--- src/rtl/mips_multicycle_cu_if.sv ---
`default_nettype none
// +----------------------------------------------------------------------+
// | mips_multicycle_cu_if                                                |
// | Control-unit <-> datapath signal bundle for the multicycle MIPS CU.  |
// | Rev 1.0                                                              |
// +----------------------------------------------------------------------+
interface mips_multicycle_cu_if;
  logic       zero;
  logic [5:0] opcode;
  logic [5:0] func;
  logic       memReady;
  logic       regWrite;
  logic       memRead;
  logic       memWrite;
  logic       pcWrite;
  logic       irWrite;
  logic       mdStart;
  logic       mdBusy;
  logic [1:0] sm1;
  logic [1:0] sm2;
  logic [1:0] sm3;
  logic [1:0] sm4;
  logic [1:0] sm5;
  logic [1:0] ALUOp;
  logic [2:0] state;
  logic       illegal;

  modport master (
    output zero, opcode, func, memReady,
    input  regWrite, memRead, memWrite, pcWrite, irWrite, mdStart, mdBusy,
    input  sm1, sm2, sm3, sm4, sm5, ALUOp, state, illegal
  );

  modport slave (
    input  zero, opcode, func, memReady,
    output regWrite, memRead, memWrite, pcWrite, irWrite, mdStart, mdBusy,
    output sm1, sm2, sm3, sm4, sm5, ALUOp, state, illegal
  );
endinterface
`default_nettype wire

--- src/rtl/mips_multicycle_cu.sv ---
`default_nettype none
// +----------------------------------------------------------------------+
// | mips_multicycle_cu                                                   |
// | Multicycle MIPS control FSM; define MIPS_CU_MULDIV_EN for MDWAIT.    |
// | Rev 1.0                                                              |
// +----------------------------------------------------------------------+
module mips_multicycle_cu #(
  parameter int MD_CYCLES = 32
) (
  input wire clk,
  input wire rst,
  mips_multicycle_cu_if.slave bus
);

  typedef enum logic [2:0] {
    S_FETCH  = 3'd0,
    S_DECODE = 3'd1,
    S_EXEC   = 3'd2,
    S_MEM    = 3'd3,
    S_WB     = 3'd4,
    S_MDWAIT = 3'd5,
    S_IDLE   = 3'd6
  } state_t;

  localparam logic [5:0] c_op_r    = 6'b000000;
  localparam logic [5:0] c_op_addi = 6'b001000;
  localparam logic [5:0] c_op_slti = 6'b001010;
  localparam logic [5:0] c_op_lw   = 6'b100011;
  localparam logic [5:0] c_op_sw   = 6'b101011;
  localparam logic [5:0] c_op_lui  = 6'b001111;
  localparam logic [5:0] c_op_beq  = 6'b000100;
  localparam logic [5:0] c_op_bne  = 6'b000101;
  localparam logic [5:0] c_op_j    = 6'b000010;
  localparam logic [5:0] c_op_jal  = 6'b000011;
  localparam logic [5:0] c_fn_jr   = 6'b001000;
  localparam logic [5:0] c_fn_mult = 6'b011000;
  localparam logic [5:0] c_fn_div  = 6'b011010;

  if (MD_CYCLES < 1) begin : g_md_cycles_check
    $error("MD_CYCLES must be at least 1");
  end

  state_t     r_state;
  state_t     w_next;
  logic [5:0] r_op;
  logic [5:0] r_func;
  logic       r_illegal;
  logic       w_dec_ok;
  logic       w_jr;
  logic       w_md;
  logic       w_hold;
  logic [9:0] w_sel;

  always_comb begin
    w_dec_ok = 1'b0;
    case (bus.opcode)
      c_op_r, c_op_addi, c_op_slti, c_op_lw, c_op_sw,
      c_op_lui, c_op_beq, c_op_bne, c_op_j, c_op_jal: w_dec_ok = 1'b1;
      default:                                        w_dec_ok = 1'b0;
    endcase
  end

  assign w_jr   = (r_op == c_op_r) && (r_func == c_fn_jr);
  assign w_md   = (r_op == c_op_r) && ((r_func == c_fn_mult) || (r_func == c_fn_div));
  assign w_hold = (r_state == S_EXEC) || (r_state == S_MEM) || (r_state == S_WB);

  // Class selects packed as {ALUOp, sm1, sm2, sm3, sm4}
  always_comb begin
    w_sel = '0;
    case (r_op)
      c_op_r:             w_sel = 10'b00_01_01_00_01;
      c_op_addi:          w_sel = 10'b01_00_01_01_01;
      c_op_slti:          w_sel = 10'b11_00_01_01_01;
      c_op_lw:            w_sel = 10'b01_00_01_01_00;
      c_op_sw:            w_sel = 10'b01_00_00_01_00;
      c_op_lui:           w_sel = 10'b00_00_01_00_01;
      c_op_beq, c_op_bne: w_sel = 10'b10_00_00_00_00;
      c_op_j:             w_sel = 10'b01_00_00_00_00;
      c_op_jal:           w_sel = 10'b01_10_00_00_00;
      default:            w_sel = '0;
    endcase
  end

`ifdef MIPS_CU_MULDIV_EN
  localparam int c_cnt_w = $clog2(MD_CYCLES + 1);
  localparam logic [c_cnt_w-1:0] c_md_load = c_cnt_w'(MD_CYCLES - 1);

  logic [c_cnt_w-1:0] r_md_cnt;

  always_ff @(posedge clk or negedge rst) begin
    if (!rst) begin
      r_md_cnt <= '0;
    end else if ((r_state == S_EXEC) && w_md) begin
      r_md_cnt <= c_md_load;
    end else if ((r_state == S_MDWAIT) && (r_md_cnt != '0)) begin
      r_md_cnt <= r_md_cnt - c_cnt_w'(1);
    end
  end
`endif

  always_ff @(posedge clk or negedge rst) begin
    if (!rst) begin
      r_state   <= S_IDLE;
      r_op      <= '0;
      r_func    <= '0;
      r_illegal <= 1'b0;
    end else begin
      r_state <= w_next;
      if (r_state == S_DECODE) begin
        r_op   <= bus.opcode;
        r_func <= bus.func;
        if (!w_dec_ok) r_illegal <= 1'b1;
      end
    end
  end

  always_comb begin
    w_next       = r_state;
    bus.regWrite = 1'b0;
    bus.memRead  = 1'b0;
    bus.memWrite = 1'b0;
    bus.pcWrite  = 1'b0;
    bus.irWrite  = 1'b0;
    bus.mdStart  = 1'b0;
    bus.mdBusy   = 1'b0;
    bus.sm5      = 2'b00;
    {bus.ALUOp, bus.sm1, bus.sm2, bus.sm3, bus.sm4} = '0;
    if (w_hold) {bus.ALUOp, bus.sm1, bus.sm2, bus.sm3, bus.sm4} = w_sel;

    case (r_state)
      S_IDLE: w_next = S_FETCH;
      S_FETCH: begin
        bus.memRead = 1'b1;
        if (bus.memReady) begin
          bus.irWrite = 1'b1;
          bus.pcWrite = 1'b1;
          w_next      = S_DECODE;
        end
      end
      S_DECODE: w_next = w_dec_ok ? S_EXEC : S_FETCH;
      S_EXEC: begin
        w_next = S_WB;
        if (r_op == c_op_beq) begin
          bus.pcWrite = bus.zero;
          bus.sm5     = 2'b01;
          w_next      = S_FETCH;
        end else if (r_op == c_op_bne) begin
          bus.pcWrite = !bus.zero;
          bus.sm5     = 2'b01;
          w_next      = S_FETCH;
        end else if ((r_op == c_op_j) || (r_op == c_op_jal)) begin
          bus.pcWrite  = 1'b1;
          bus.sm5      = 2'b10;
          bus.regWrite = (r_op == c_op_jal);
          w_next       = S_FETCH;
        end else if (w_jr) begin
          bus.pcWrite = 1'b1;
          bus.sm5     = 2'b11;
          w_next      = S_FETCH;
        end else if (w_md) begin
`ifdef MIPS_CU_MULDIV_EN
          bus.mdStart = 1'b1;
          w_next      = S_MDWAIT;
`else
          w_next      = S_FETCH;
`endif
        end else if ((r_op == c_op_lw) || (r_op == c_op_sw)) begin
          w_next = S_MEM;
        end
      end
      S_MEM: begin
        bus.memRead  = (r_op == c_op_lw);
        bus.memWrite = (r_op != c_op_lw);
        if (bus.memReady) w_next = (r_op == c_op_lw) ? S_WB : S_FETCH;
      end
      S_WB: begin
        bus.regWrite = 1'b1;
        w_next       = S_FETCH;
      end
      S_MDWAIT: begin
`ifdef MIPS_CU_MULDIV_EN
        bus.mdBusy = 1'b1;
        if (r_md_cnt == '0) w_next = S_FETCH;
`else
        w_next = S_FETCH;
`endif
      end
      default: w_next = S_IDLE;
    endcase
  end

  assign bus.state   = r_state;
  assign bus.illegal = r_illegal;

endmodule
`default_nettype wire

--- src/flat_wrapper.sv ---
// flat-port wrapper written by rule: the top's interface ports become plain ports
module mips_multicycle_cu_flat 
#(
  parameter int MD_CYCLES = 32
)
  (clk, rst, bus_zero, bus_opcode, bus_func, bus_memReady, bus_regWrite, bus_memRead, bus_memWrite, bus_pcWrite, bus_irWrite, bus_mdStart, bus_mdBusy, bus_sm1, bus_sm2, bus_sm3, bus_sm4, bus_sm5, bus_ALUOp, bus_state, bus_illegal);
  mips_multicycle_cu_if bus_i ();
  input wire clk;
  input wire rst;
  input wire logic [$bits(bus_i.zero)-1:0] bus_zero;
  input wire logic [$bits(bus_i.opcode)-1:0] bus_opcode;
  input wire logic [$bits(bus_i.func)-1:0] bus_func;
  input wire logic [$bits(bus_i.memReady)-1:0] bus_memReady;
  output wire logic [$bits(bus_i.regWrite)-1:0] bus_regWrite;
  output wire logic [$bits(bus_i.memRead)-1:0] bus_memRead;
  output wire logic [$bits(bus_i.memWrite)-1:0] bus_memWrite;
  output wire logic [$bits(bus_i.pcWrite)-1:0] bus_pcWrite;
  output wire logic [$bits(bus_i.irWrite)-1:0] bus_irWrite;
  output wire logic [$bits(bus_i.mdStart)-1:0] bus_mdStart;
  output wire logic [$bits(bus_i.mdBusy)-1:0] bus_mdBusy;
  output wire logic [$bits(bus_i.sm1)-1:0] bus_sm1;
  output wire logic [$bits(bus_i.sm2)-1:0] bus_sm2;
  output wire logic [$bits(bus_i.sm3)-1:0] bus_sm3;
  output wire logic [$bits(bus_i.sm4)-1:0] bus_sm4;
  output wire logic [$bits(bus_i.sm5)-1:0] bus_sm5;
  output wire logic [$bits(bus_i.ALUOp)-1:0] bus_ALUOp;
  output wire logic [$bits(bus_i.state)-1:0] bus_state;
  output wire logic [$bits(bus_i.illegal)-1:0] bus_illegal;
  assign bus_i.zero = bus_zero;
  assign bus_i.opcode = bus_opcode;
  assign bus_i.func = bus_func;
  assign bus_i.memReady = bus_memReady;
  assign bus_regWrite = bus_i.regWrite;
  assign bus_memRead = bus_i.memRead;
  assign bus_memWrite = bus_i.memWrite;
  assign bus_pcWrite = bus_i.pcWrite;
  assign bus_irWrite = bus_i.irWrite;
  assign bus_mdStart = bus_i.mdStart;
  assign bus_mdBusy = bus_i.mdBusy;
  assign bus_sm1 = bus_i.sm1;
  assign bus_sm2 = bus_i.sm2;
  assign bus_sm3 = bus_i.sm3;
  assign bus_sm4 = bus_i.sm4;
  assign bus_sm5 = bus_i.sm5;
  assign bus_ALUOp = bus_i.ALUOp;
  assign bus_state = bus_i.state;
  assign bus_illegal = bus_i.illegal;
  mips_multicycle_cu #(.MD_CYCLES(MD_CYCLES)) u_core (.clk(clk), .rst(rst), .bus(bus_i));
endmodule
--- config.mk ---
export PLATFORM = ihp-sg13g2
export DESIGN_NAME = mips_multicycle_cu_flat
export DESIGN_NICKNAME = d
export VERILOG_FILES = /design/src/rtl/mips_multicycle_cu_if.sv /design/src/rtl/mips_multicycle_cu.sv /design/src/flat_wrapper.sv
export SDC_FILE = /design/constraint.sdc
export NUM_CORES = 1
export LEC_CHECK = 0
export BUFFER_PORTS_ARGS = -buffer_cell sg13g2_buf_4
export CELL_PAD_IN_SITES_DETAIL_PLACEMENT = 0
export CELL_PAD_IN_SITES_GLOBAL_PLACEMENT = 1
export CORE_UTILIZATION = 35
export DETAILED_ROUTE_END_ITERATION = 16
export GPL_TIMING_DRIVEN = 0
export PLACE_DENSITY = 0.76
export RECOVER_POWER = 100
export SKIP_LAST_GASP = 1
export SLEW_MARGIN = 0
export SYNTH_ARGS = -nofsm -noshare
export SYNTH_HDL_FRONTEND = slang
export SYNTH_SLANG_ARGS = --single-unit
export TNS_END_PERCENT = 100
--- constraint.sdc ---
create_clock -name clk -period 1 [get_ports clk]
set_clock_uncertainty 0.1 [all_clocks]
set_input_delay 0.2 -clock clk [delete_from_list [all_inputs] [get_ports clk]]
set_output_delay 0.2 -clock clk [all_outputs]
set_load 0.02 [all_outputs]
==> impl_metrics.tcl, run 1 <==
set metrics [dict create \
    nWellTaps 0 \
    finalWirelength_um 5240 \
    synth.area.mux_share_pct 8.30 \
    r2r_cells 7 \
    hold_viol_final 0 \
    vias 1243 \
    syn2layout_area_growth_pct 72.7 \
    min_path_type "in -> async" \
    path_clk_slew_ns 0.05 \
    place_hpwl_um 3630 \
    synth.ff_latch_count 16 \
    critPathMaxFanout 5 \
    numCtsBuffers 5 \
    synth-compound-area-share_pct 10.2 \
    clock-sinks 16 \
    cts_tree "built" \
    dpl-instance-area_mm2 0.00263 \
    setup_viol 22 \
    start_kind "flop" \
    synth_comb_area_leader "simple AND/OR/NAND/NOR gates" \
    maxSlewHeadroom_pct 90.6 \
    p_leak_uw 0.157 \
    rows 19 \
    synthCells 134 \
    nNetsFinal 239 \
    drv_fanout 0 \
    syn_area_per_cell_um2 14.8 \
    violations "negative setup slack" \
    avgRoutedWirePerCell_um 23.4 \
    die-area_mm2 0.0122 \
    ys_warn_count 1 \
    endpoint "bus_pcWrite" \
    r2r-end "u_core.bus.state[2]" \
    reg2reg_from "u_core.r_op[4]" \
    synth-xor-area-share_pct 1.46 \
    die_w_um 110 \
    dieHeight_um 110 \
    io_pins 39 \
    max-vdd-ir-drop_v 0.00835 \
    slew_violations 0 \
    start_util_pct 37.0 \
    arrival_ns 1.25 \
    htreeDepth 2 \
    grt_pass1_wl_um 8400 \
    grt_overflow 0 \
    netlist_area_mm2 0.00199 \
    design_area_mm2 0.00343 \
    clk_latency_ns 0.19 \
    routed_via_density 5.55 \
    drc 0 \
    startpoint "u_core.r_op[4]" \
    fin_util_pct 63.9 \
    grt_max_degree 9 \
    yosys.area_share.simple_pct 30.1 \
    drtIter0Drc 140 \
    min_period_ns 1.55 \
    diodes 0 \
    ctsHoldBuffers 0 \
    timing_worst_setup_path_type "reg -> out" \
    antenna_found_initial 0 \
    ys_seq_area_share_pct 39.4 \
    setup_ws_ns -0.549 \
    cts_max_path_buffers 2 \
    gp_congestion 0.526 \
    worst_pin_slew_ns 0.235 \
    status "finished, violations left" \
    drive_gt1_share_pct 46.0 \
    reg2reg_slack_ns -0.09 \
    drtAntennaViolNets 0 \
    synth.distinct_cells 32 \
    cts_root_buf "buf_4" \
    core_region_area_mm2 0.00538 \
    rsz0062_at_grt "yes" \
    post-route-period-util_pct 155 \
    firstDrtPassIters 4 \
    crit_required_ns 0.70 \
    p_per_area_mw_per_mm2 727 \
    io_buffers 33 \
    cap_violations 0 \
    grt_pass1_vias 1331 \
    grt_usage_pct 6.18 \
    fmax_ghz 0.646 \
    critPathCaptureType "output pin" \
]
==> area by class of cell <==
type                    instances  area [um2]
clock buffers                   8        94.3
fillers                       270        1940
flip-flops and latches         16         797
tie cells                       5        36.3
inverters                      10        59.9
multi-input cells              96        1120
repair buffers                 80        1200
plain buffers                   9         131
==> through the flow <==
step | std cells | total power, uW | hold WS, ns | setup TNS (ns) | worst slack [ns]
floorplan | 138 | 1490 | 0.197 | -1.10 | -0.238
global placement | 171 | 1650 | 0.177 | -3.30 | -0.334
detailed placement | 180 | 1680 | 0.188 | -7.51 | -0.528
CTS | 221 | 2380 | 0.0852 | -6.04 | -0.516
global route | 224 | 2620 | 0.0915 | -7.40 | -0.606
finish | 224 | 2500 | 0.0934 | -5.95 | -0.549
==> Yosys cell counts <==
cell	number	area share, %
inv_1	10	2.7
nor2_1	12	4.4
buf_1	5	1.8
and3_1	1	0.64
a21oi_2	1	0.73
or3_1	2	1.3
nor3_2	1	0.82
nand4_1	1	0.55
a221oi_1	1	0.73
a22oi_1	1	0.55
nand3b_1	1	0.64
nor3_1	9	4.1
xnor2_1	2	1.5
nand2_1	13	4.7
o21ai_1	8	3.6
or4_1	2	1.5
buf_8	1	1.2
nor2b_1	5	2.3
and2_1	2	0.91
a21oi_1	10	4.6
mux2_1	8	7.3
buf_16	1	2.3
nor4_1	5	2.7
mux2_2	1	1.0
nand3_1	3	1.4
or4_2	2	1.6
or3_2	1	0.73
tielo	1	0.36
buf_2	3	1.4
nand2b_1	4	1.8
dfrbpq_1	16	39
buf_4	1	0.73
==> what timing repair did <==
| item | CTS | global route |
|---|---|---|
| setup buffers | 40 | 16 |
| pin swaps | 24 | 22 |
| resized for setup | 67 | 15 |
| endpoints found under the setup margin | 31 | 31 |
==> worst min-delay path by stage <==
stage	start	to	slack (ns)
3_3_place_gp	u_core.bus.illegal	u_core.bus.illegal	0.18
4_1_cts	rst	u_core.r_func[4]	0.09
5_1_grt	rst	u_core.r_func[4]	0.09
6_report	rst	u_core.r_func[4]	0.09
3_5_place_dp	u_core.bus.illegal	u_core.bus.illegal	0.19
2_1_floorplan	rst	u_core.bus.illegal	0.20
==> state kept, by name, indices dropped and copies added, names as in the netlist <==
signal / cells
u_core.r_func: 6
u_core.bus.illegal: 1
u_core.bus.state: 3
u_core.r_op: 6
==> layout by cell type, fill, tap and decap left out, drive strengths merged, types with 8 or more instances in the layout <==
master,synthesis,layout
inv,10,10
mux2,9,9
buf,11,97
o21ai,8,8
dfrbpq,16,16
nor3,10,10
nor2,12,12
a21oi,11,11
nand2,13,13
==> critical path, stage by stage, from the launching register on <==
cell and delay, ns:
dfrbpq_2 0.20, buf_8 0.08, nor3_2 0.13, nand4_1 0.17
or3_1 0.21, a21oi_2 0.08, or3_1 0.13, buf_8 0.08
==> report_power, final <==
group | total (uW) | switching, uW | internal (uW)
Combinational | 1020 | 398 | 620
Sequential | 1100 | 69.4 | 1030
Clock | 383 | 166 | 217
==> cell families (layout without fill, tap and decap cells) <==
| family | after synthesis | after routing |
|---|---|---|
| flip-flops | 16 | 16 |
| buffers and inverters | 21 | 107 |
| other | 1 | 5 |
| AND/OR/NAND/NOR | 64 | 64 |
| multiplexers | 9 | 9 |
| AO/OA/AOI/OAI | 21 | 21 |
| XOR/XNOR | 2 | 2 |
==> metal layers <==
| metal | global-route usage (%) | routed length [um] | part of all wire (%) |
|---|---|---|---|
| Metal5 | 0 | 0 | 0 |
| Metal4 | 0 | 120 | 2.3 |
| Metal3 | 9.25 | 2290 | 44 |
| Metal2 | 16.4 | 2820 | 54 |
(Power assumes the default switching activity.)
==> inputs of run 2 (changes only) <==
CELL_PAD_IN_SITES_DETAIL_PLACEMENT = not set   (was 0)
CELL_PAD_IN_SITES_GLOBAL_PLACEMENT = not set   (was 1)
PLACE_DENSITY = 0.6   (was 0.76)
==> impl_metrics.tcl, run 2 (synthesis gave the netlist of run 1 again) <==
set metrics [dict create \
    core_region_area_mm2 0.00538 \
    place_hpwl_um 3710 \
    firstDrtPassIters 4 \
    finalWirelength_um 5100 \
    nWellTaps 0 \
    gp_congestion 0.528 \
    start_util_pct 37.0 \
    dpl-instance-area_mm2 0.00263 \
    setup_viol 29 \
    clk_latency_ns 0.18 \
    post-route-period-util_pct 154 \
    drive_gt1_share_pct 43.5 \
    rsz0062_at_grt "yes" \
    setup_ws_ns -0.539 \
    drc 0 \
    drtIter0Drc 50 \
    vias 1171 \
    avgRoutedWirePerCell_um 23.6 \
    diodes 0 \
    min_path_type "in -> async" \
    fmax_ghz 0.650 \
    grt_pass1_wl_um 8160 \
    design_area_mm2 0.00327 \
    die-area_mm2 0.0122 \
    syn2layout_area_growth_pct 64.2 \
    cts_max_path_buffers 2 \
    routed_via_density 5.42 \
    htreeDepth 2 \
    status "finished, violations left" \
    grt_max_degree 9 \
    violations "negative setup slack" \
    place_worst_setup_slack_ns -0.466 \
    cts_root_buf "buf_4" \
    drv_fanout 0 \
    mostFrequentLayoutCells "33 x buf_1, 25 x buf_4, 24 x buf_8, 12 x nand2_1" \
    drtAntennaViolNets 0 \
    critPathMaxFanout 2 \
    critPathCaptureType "output pin" \
    worst_pin_slew_ns 0.229 \
    io_buffers 33 \
    io_pins 39 \
    cts_tree "built" \
    max-vdd-ir-drop_v 0.00690 \
    final_common_cell "buf_1" \
    crit_required_ns 0.70 \
    grt_usage_pct 6.04 \
    p_leak_uw 0.158 \
    nNetsFinal 231 \
    clock-sinks 16 \
    arrival_ns 1.24 \
    hold_viol_final 0 \
    grt_overflow 0 \
    start_kind "flop" \
    timing_worst_setup_path_type "reg -> out" \
    antenna_found_initial 0 \
    grt_pass1_vias 1239 \
    die_w_um 110 \
    path_clk_slew_ns 0.04 \
    rows 19 \
    p_per_area_mw_per_mm2 713 \
    min_period_ns 1.54 \
    cap_violations 0 \
    numCtsBuffers 5 \
    slew_violations 0 \
    dieHeight_um 110 \
    maxSlewHeadroom_pct 90.9 \
]
## run 2: final timing paths
path | startpoint | to | slack, ns | cells after the start
worst max register to register | u_core.r_op[1] | u_core.bus.state[2] | -0.11 | 7
min in group clk | bus_func[1] | u_core.r_func[1] | 0.11 | 2
worst min register to register | u_core.bus.illegal | u_core.bus.illegal | 0.18 | 2
max in group asynchronous | rst | u_core.r_func[3] | 0.14 | 3
worst min-delay path | rst | u_core.bus.state[2] | 0.11 | 1
worst max-delay path | u_core.r_op[3] | bus_pcWrite | -0.54 | 7
## run 2: critical path, stage by stage (launching register included)
cell and delay, ns:
dfrbpq_2 0.19, buf_2 0.08, nor3_2 0.12, nand4_1 0.16, or3_1 0.20, a21oi_2 0.09
or3_1 0.12, buf_8 0.08
## run 2: metrics by stage
stage	total power, uW	instances	util, %	setup TNS, ns	hold slack (ns)
floorplan	1490	138	-	-1.10	0.197
global placement	1640	171	47.6	-2.91	0.178
global route	2450	216	60.7	-7.76	0.0971
finish	2330	216	60.7	-6.10	0.108
detailed placement	1680	180	48.9	-6.70	0.186
CTS	2280	208	58.2	-6.54	0.0849
## run 2: per-layer routing
layer | global-route usage, % | wire [um]
Metal5 | 0 | 0
Metal4 | 0 | 68
Metal3 | 9.66 | 2300
Metal2 | 15.2 | 2730
## run 2: power by group
group	switching (uW)	internal, uW	total, uW
Combinational	348	504	852
Sequential	71.2	1030	1100
Clock	157	217	374
Total	577	1750	2330
## run 2: what timing repair did
| item | 4_1_cts | 5_1_grt |
|---|---|---|
| pin swaps | 11 | 19 |
| endpoints found under the setup margin | 31 | 28 |
| resized for setup | 43 | 32 |
| hold buffers | 0 | 0 |
| setup buffers | 23 | 11 |
| endpoints found under the hold margin | 0 | 0 |
## run 2: area by class of cell
cell class	instances	area, um2
plain buffers	9	131
clock buffers	8	94.3
fillers	307	2110
inverters	10	59.9
multi-input cells	96	1100
flip-flops and latches	16	800
tie cells	5	36.3
repair buffers	72	1040
==> inputs of run 3 (changes only) <==
PLACE_DENSITY = 0.58   (was 0.6)
clock period = 1.95 ns   (was 1 ns; I/O delays follow)
==> impl_metrics.tcl, run 3 (synthesis gave the netlist of run 1 again) <==
set metrics [dict create \
    status "complete, no violations" \
    io_buffers 33 \
    critPathCaptureType "output pin" \
    firstDrtPassIters 4 \
    max-vdd-ir-drop_v 0.00626 \
    place_hpwl_um 3640 \
    cp_cell_sequence "buf_16 > buf_1 > nor3_2 > nand4_1 > or3_1 > a21oi_2 > or3_1 > buf_4" \
    hold_viol_final 0 \
    die-area_mm2 0.0122 \
    crit_required_ns 1.46 \
    instances_no_fill 187 \
    p_per_area_mw_per_mm2 386 \
    arrival_ns 1.37 \
    min_period_ns 1.86 \
    core_region_area_mm2 0.00538 \
    finalWirelength_um 4490 \
    p_leak_uw 0.186 \
    vias 1075 \
    clock-sinks 16 \
    r2r_cells 7 \
    maxSlewHeadroom_pct 91.2 \
    min_path_type "reg -> reg" \
    wl_metal3_um 2090 \
    drtAntennaViolNets 0 \
    critPathTopFamily "simple AND/OR/NAND/NOR gates" \
    nNetsFinal 205 \
    grt_pass1_vias 1117 \
    grt_max_degree 9 \
    numCtsBuffers 5 \
    whs_ns 0.185 \
    die_w_um 110 \
    placed_cells 181 \
    reg2reg_from "u_core.bus.state[1]" \
    worst_pin_slew_ns 0.220 \
    syn2layout_area_growth_pct 32.9 \
    critPathMaxFanout 8 \
    grt_usage_pct 5.40 \
    wl_metal2_um 2290 \
    rows 19 \
    cp_common_cell "or3_1" \
    setup_viol 0 \
    final_common_cell "buf_4" \
    path_clk_slew_ns 0.04 \
    drc 0 \
    place_worst_setup_slack_ns 0.250 \
    cts_root_buf "buf_4" \
    start_util_pct 37.0 \
    dieHeight_um 110 \
    reg2reg_slack_ns 0.54 \
    rsz0062_at_grt "yes" \
    io_pins 39 \
    dpl-instance-area_mm2 0.00257 \
    post-route-period-util_pct 95.4 \
    drv_fanout 0 \
    drive_gt1_share_pct 24.6 \
    cap_violations 0 \
    grt_overflow 0 \
    path_buf_inv 3 \
    slew_violations 0 \
    mostFrequentLayoutCells "37 x buf_4, 20 x buf_1, 16 x dfrbpq_1, 13 x nand2_1, 12 x nor2_1" \
    gp_congestion 0.525 \
    r2r-end "u_core.r_func[3]" \
    design_area_mm2 0.00264 \
    worst-path-stages 8 \
    fmax_ghz 0.538 \
    topRoutingLayerUsed "Metal4" \
    critical-path-slowest-cell "dfrbpq_1" \
    cts_max_path_buffers 2 \
    nWellTaps 0 \
    drtIter0Drc 80 \
    diodes 0 \
    antenna_found_initial 0 \
    routed_via_density 5.75 \
    endpoint "bus_pcWrite" \
    avgRoutedWirePerCell_um 24.0 \
    start_kind "flop" \
    startpoint "u_core.r_op[5]" \
    max_stage_delay_ns 0.20 \
    grt_pass1_wl_um 7210 \
    fin_util_pct 49.2 \
    htreeDepth 2 \
    nFillCells 333 \
    setup_ws_ns 0.0896 \
    cts_tree "built" \
    timing_worst_setup_path_type "reg -> out" \
    metal4_length_um 108 \
    clk_latency_ns 0.18 \
]
## run 3: cell count changes in the layout (fill, tap and decap cells not counted), sizes merged
cell	change
buf	-30
dlygate4sd2	+1
## run 3: routing by layer
| layer | global-route usage, % | vias up |
|---|---|---|
| Metal1 | - | 576 |
| Metal2 | 13.5 | 476 |
| Metal4 | 0 | 0 |
| Metal5 | 0 | - |
| Metal3 | 8.75 | 23 |
## run 3: what timing repair did
item / 4_1_cts / 5_1_grt
setup buffers: 0 / 1
gates resized for setup: 0 / 1
endpoints found under the setup margin: 0 / 3
hold buffers: 0 / 0
hold endpoints to repair: 0 / 0
## run 3: metrics by stage
| step | total power [uW] | setup TNS (ns) |
|---|---|---|
| finish | 1020 | 0 |
| global route | 1070 | -0.00543 |
| CTS | 1020 | 0 |
| detailed placement | 851 | 0 |
| global placement | 830 | 0 |
| floorplan | 753 | 0 |
## run 3: worst min-delay path, stage by stage, from the launching register on
cell and delay [ns]:
dfrbpq_1 0.18, inv_1 0.04, o21ai_1 0.04
## run 3: final cells by class
type                       instances  area [um2]  share of cell area, %
multi-input combinational         96        1000                   38.0
sequential                        16         784                   29.6
timing repair buffer              44         552                   20.9
buffer                            11         142                   5.35
clock buffer                       5        72.6                   2.75
inverter                          10        54.4                   2.06
tie                                5        36.3                   1.37
## run 3: how the worst min path moves through the flow
stage | startpoint | end | slack [ns] | cells past startpoint
after CTS | u_core.bus.illegal | u_core.bus.illegal | 0.19 | 2
after floorplan | u_core.r_func[3] | u_core.r_func[3] | 0.20 | 1
after global placement | u_core.bus.illegal | u_core.bus.illegal | 0.18 | 2
after global routing | u_core.bus.illegal | u_core.bus.illegal | 0.21 | 2
after detailed placement | u_core.bus.illegal | u_core.bus.illegal | 0.18 | 2
final | u_core.bus.illegal | u_core.bus.illegal | 0.18 | 2
## run 3: power by group
part	total, uW	switching, uW	internal [uW]
clock	168	74.5	93.8
combinational	296	142	154
sequential	555	35.0	520
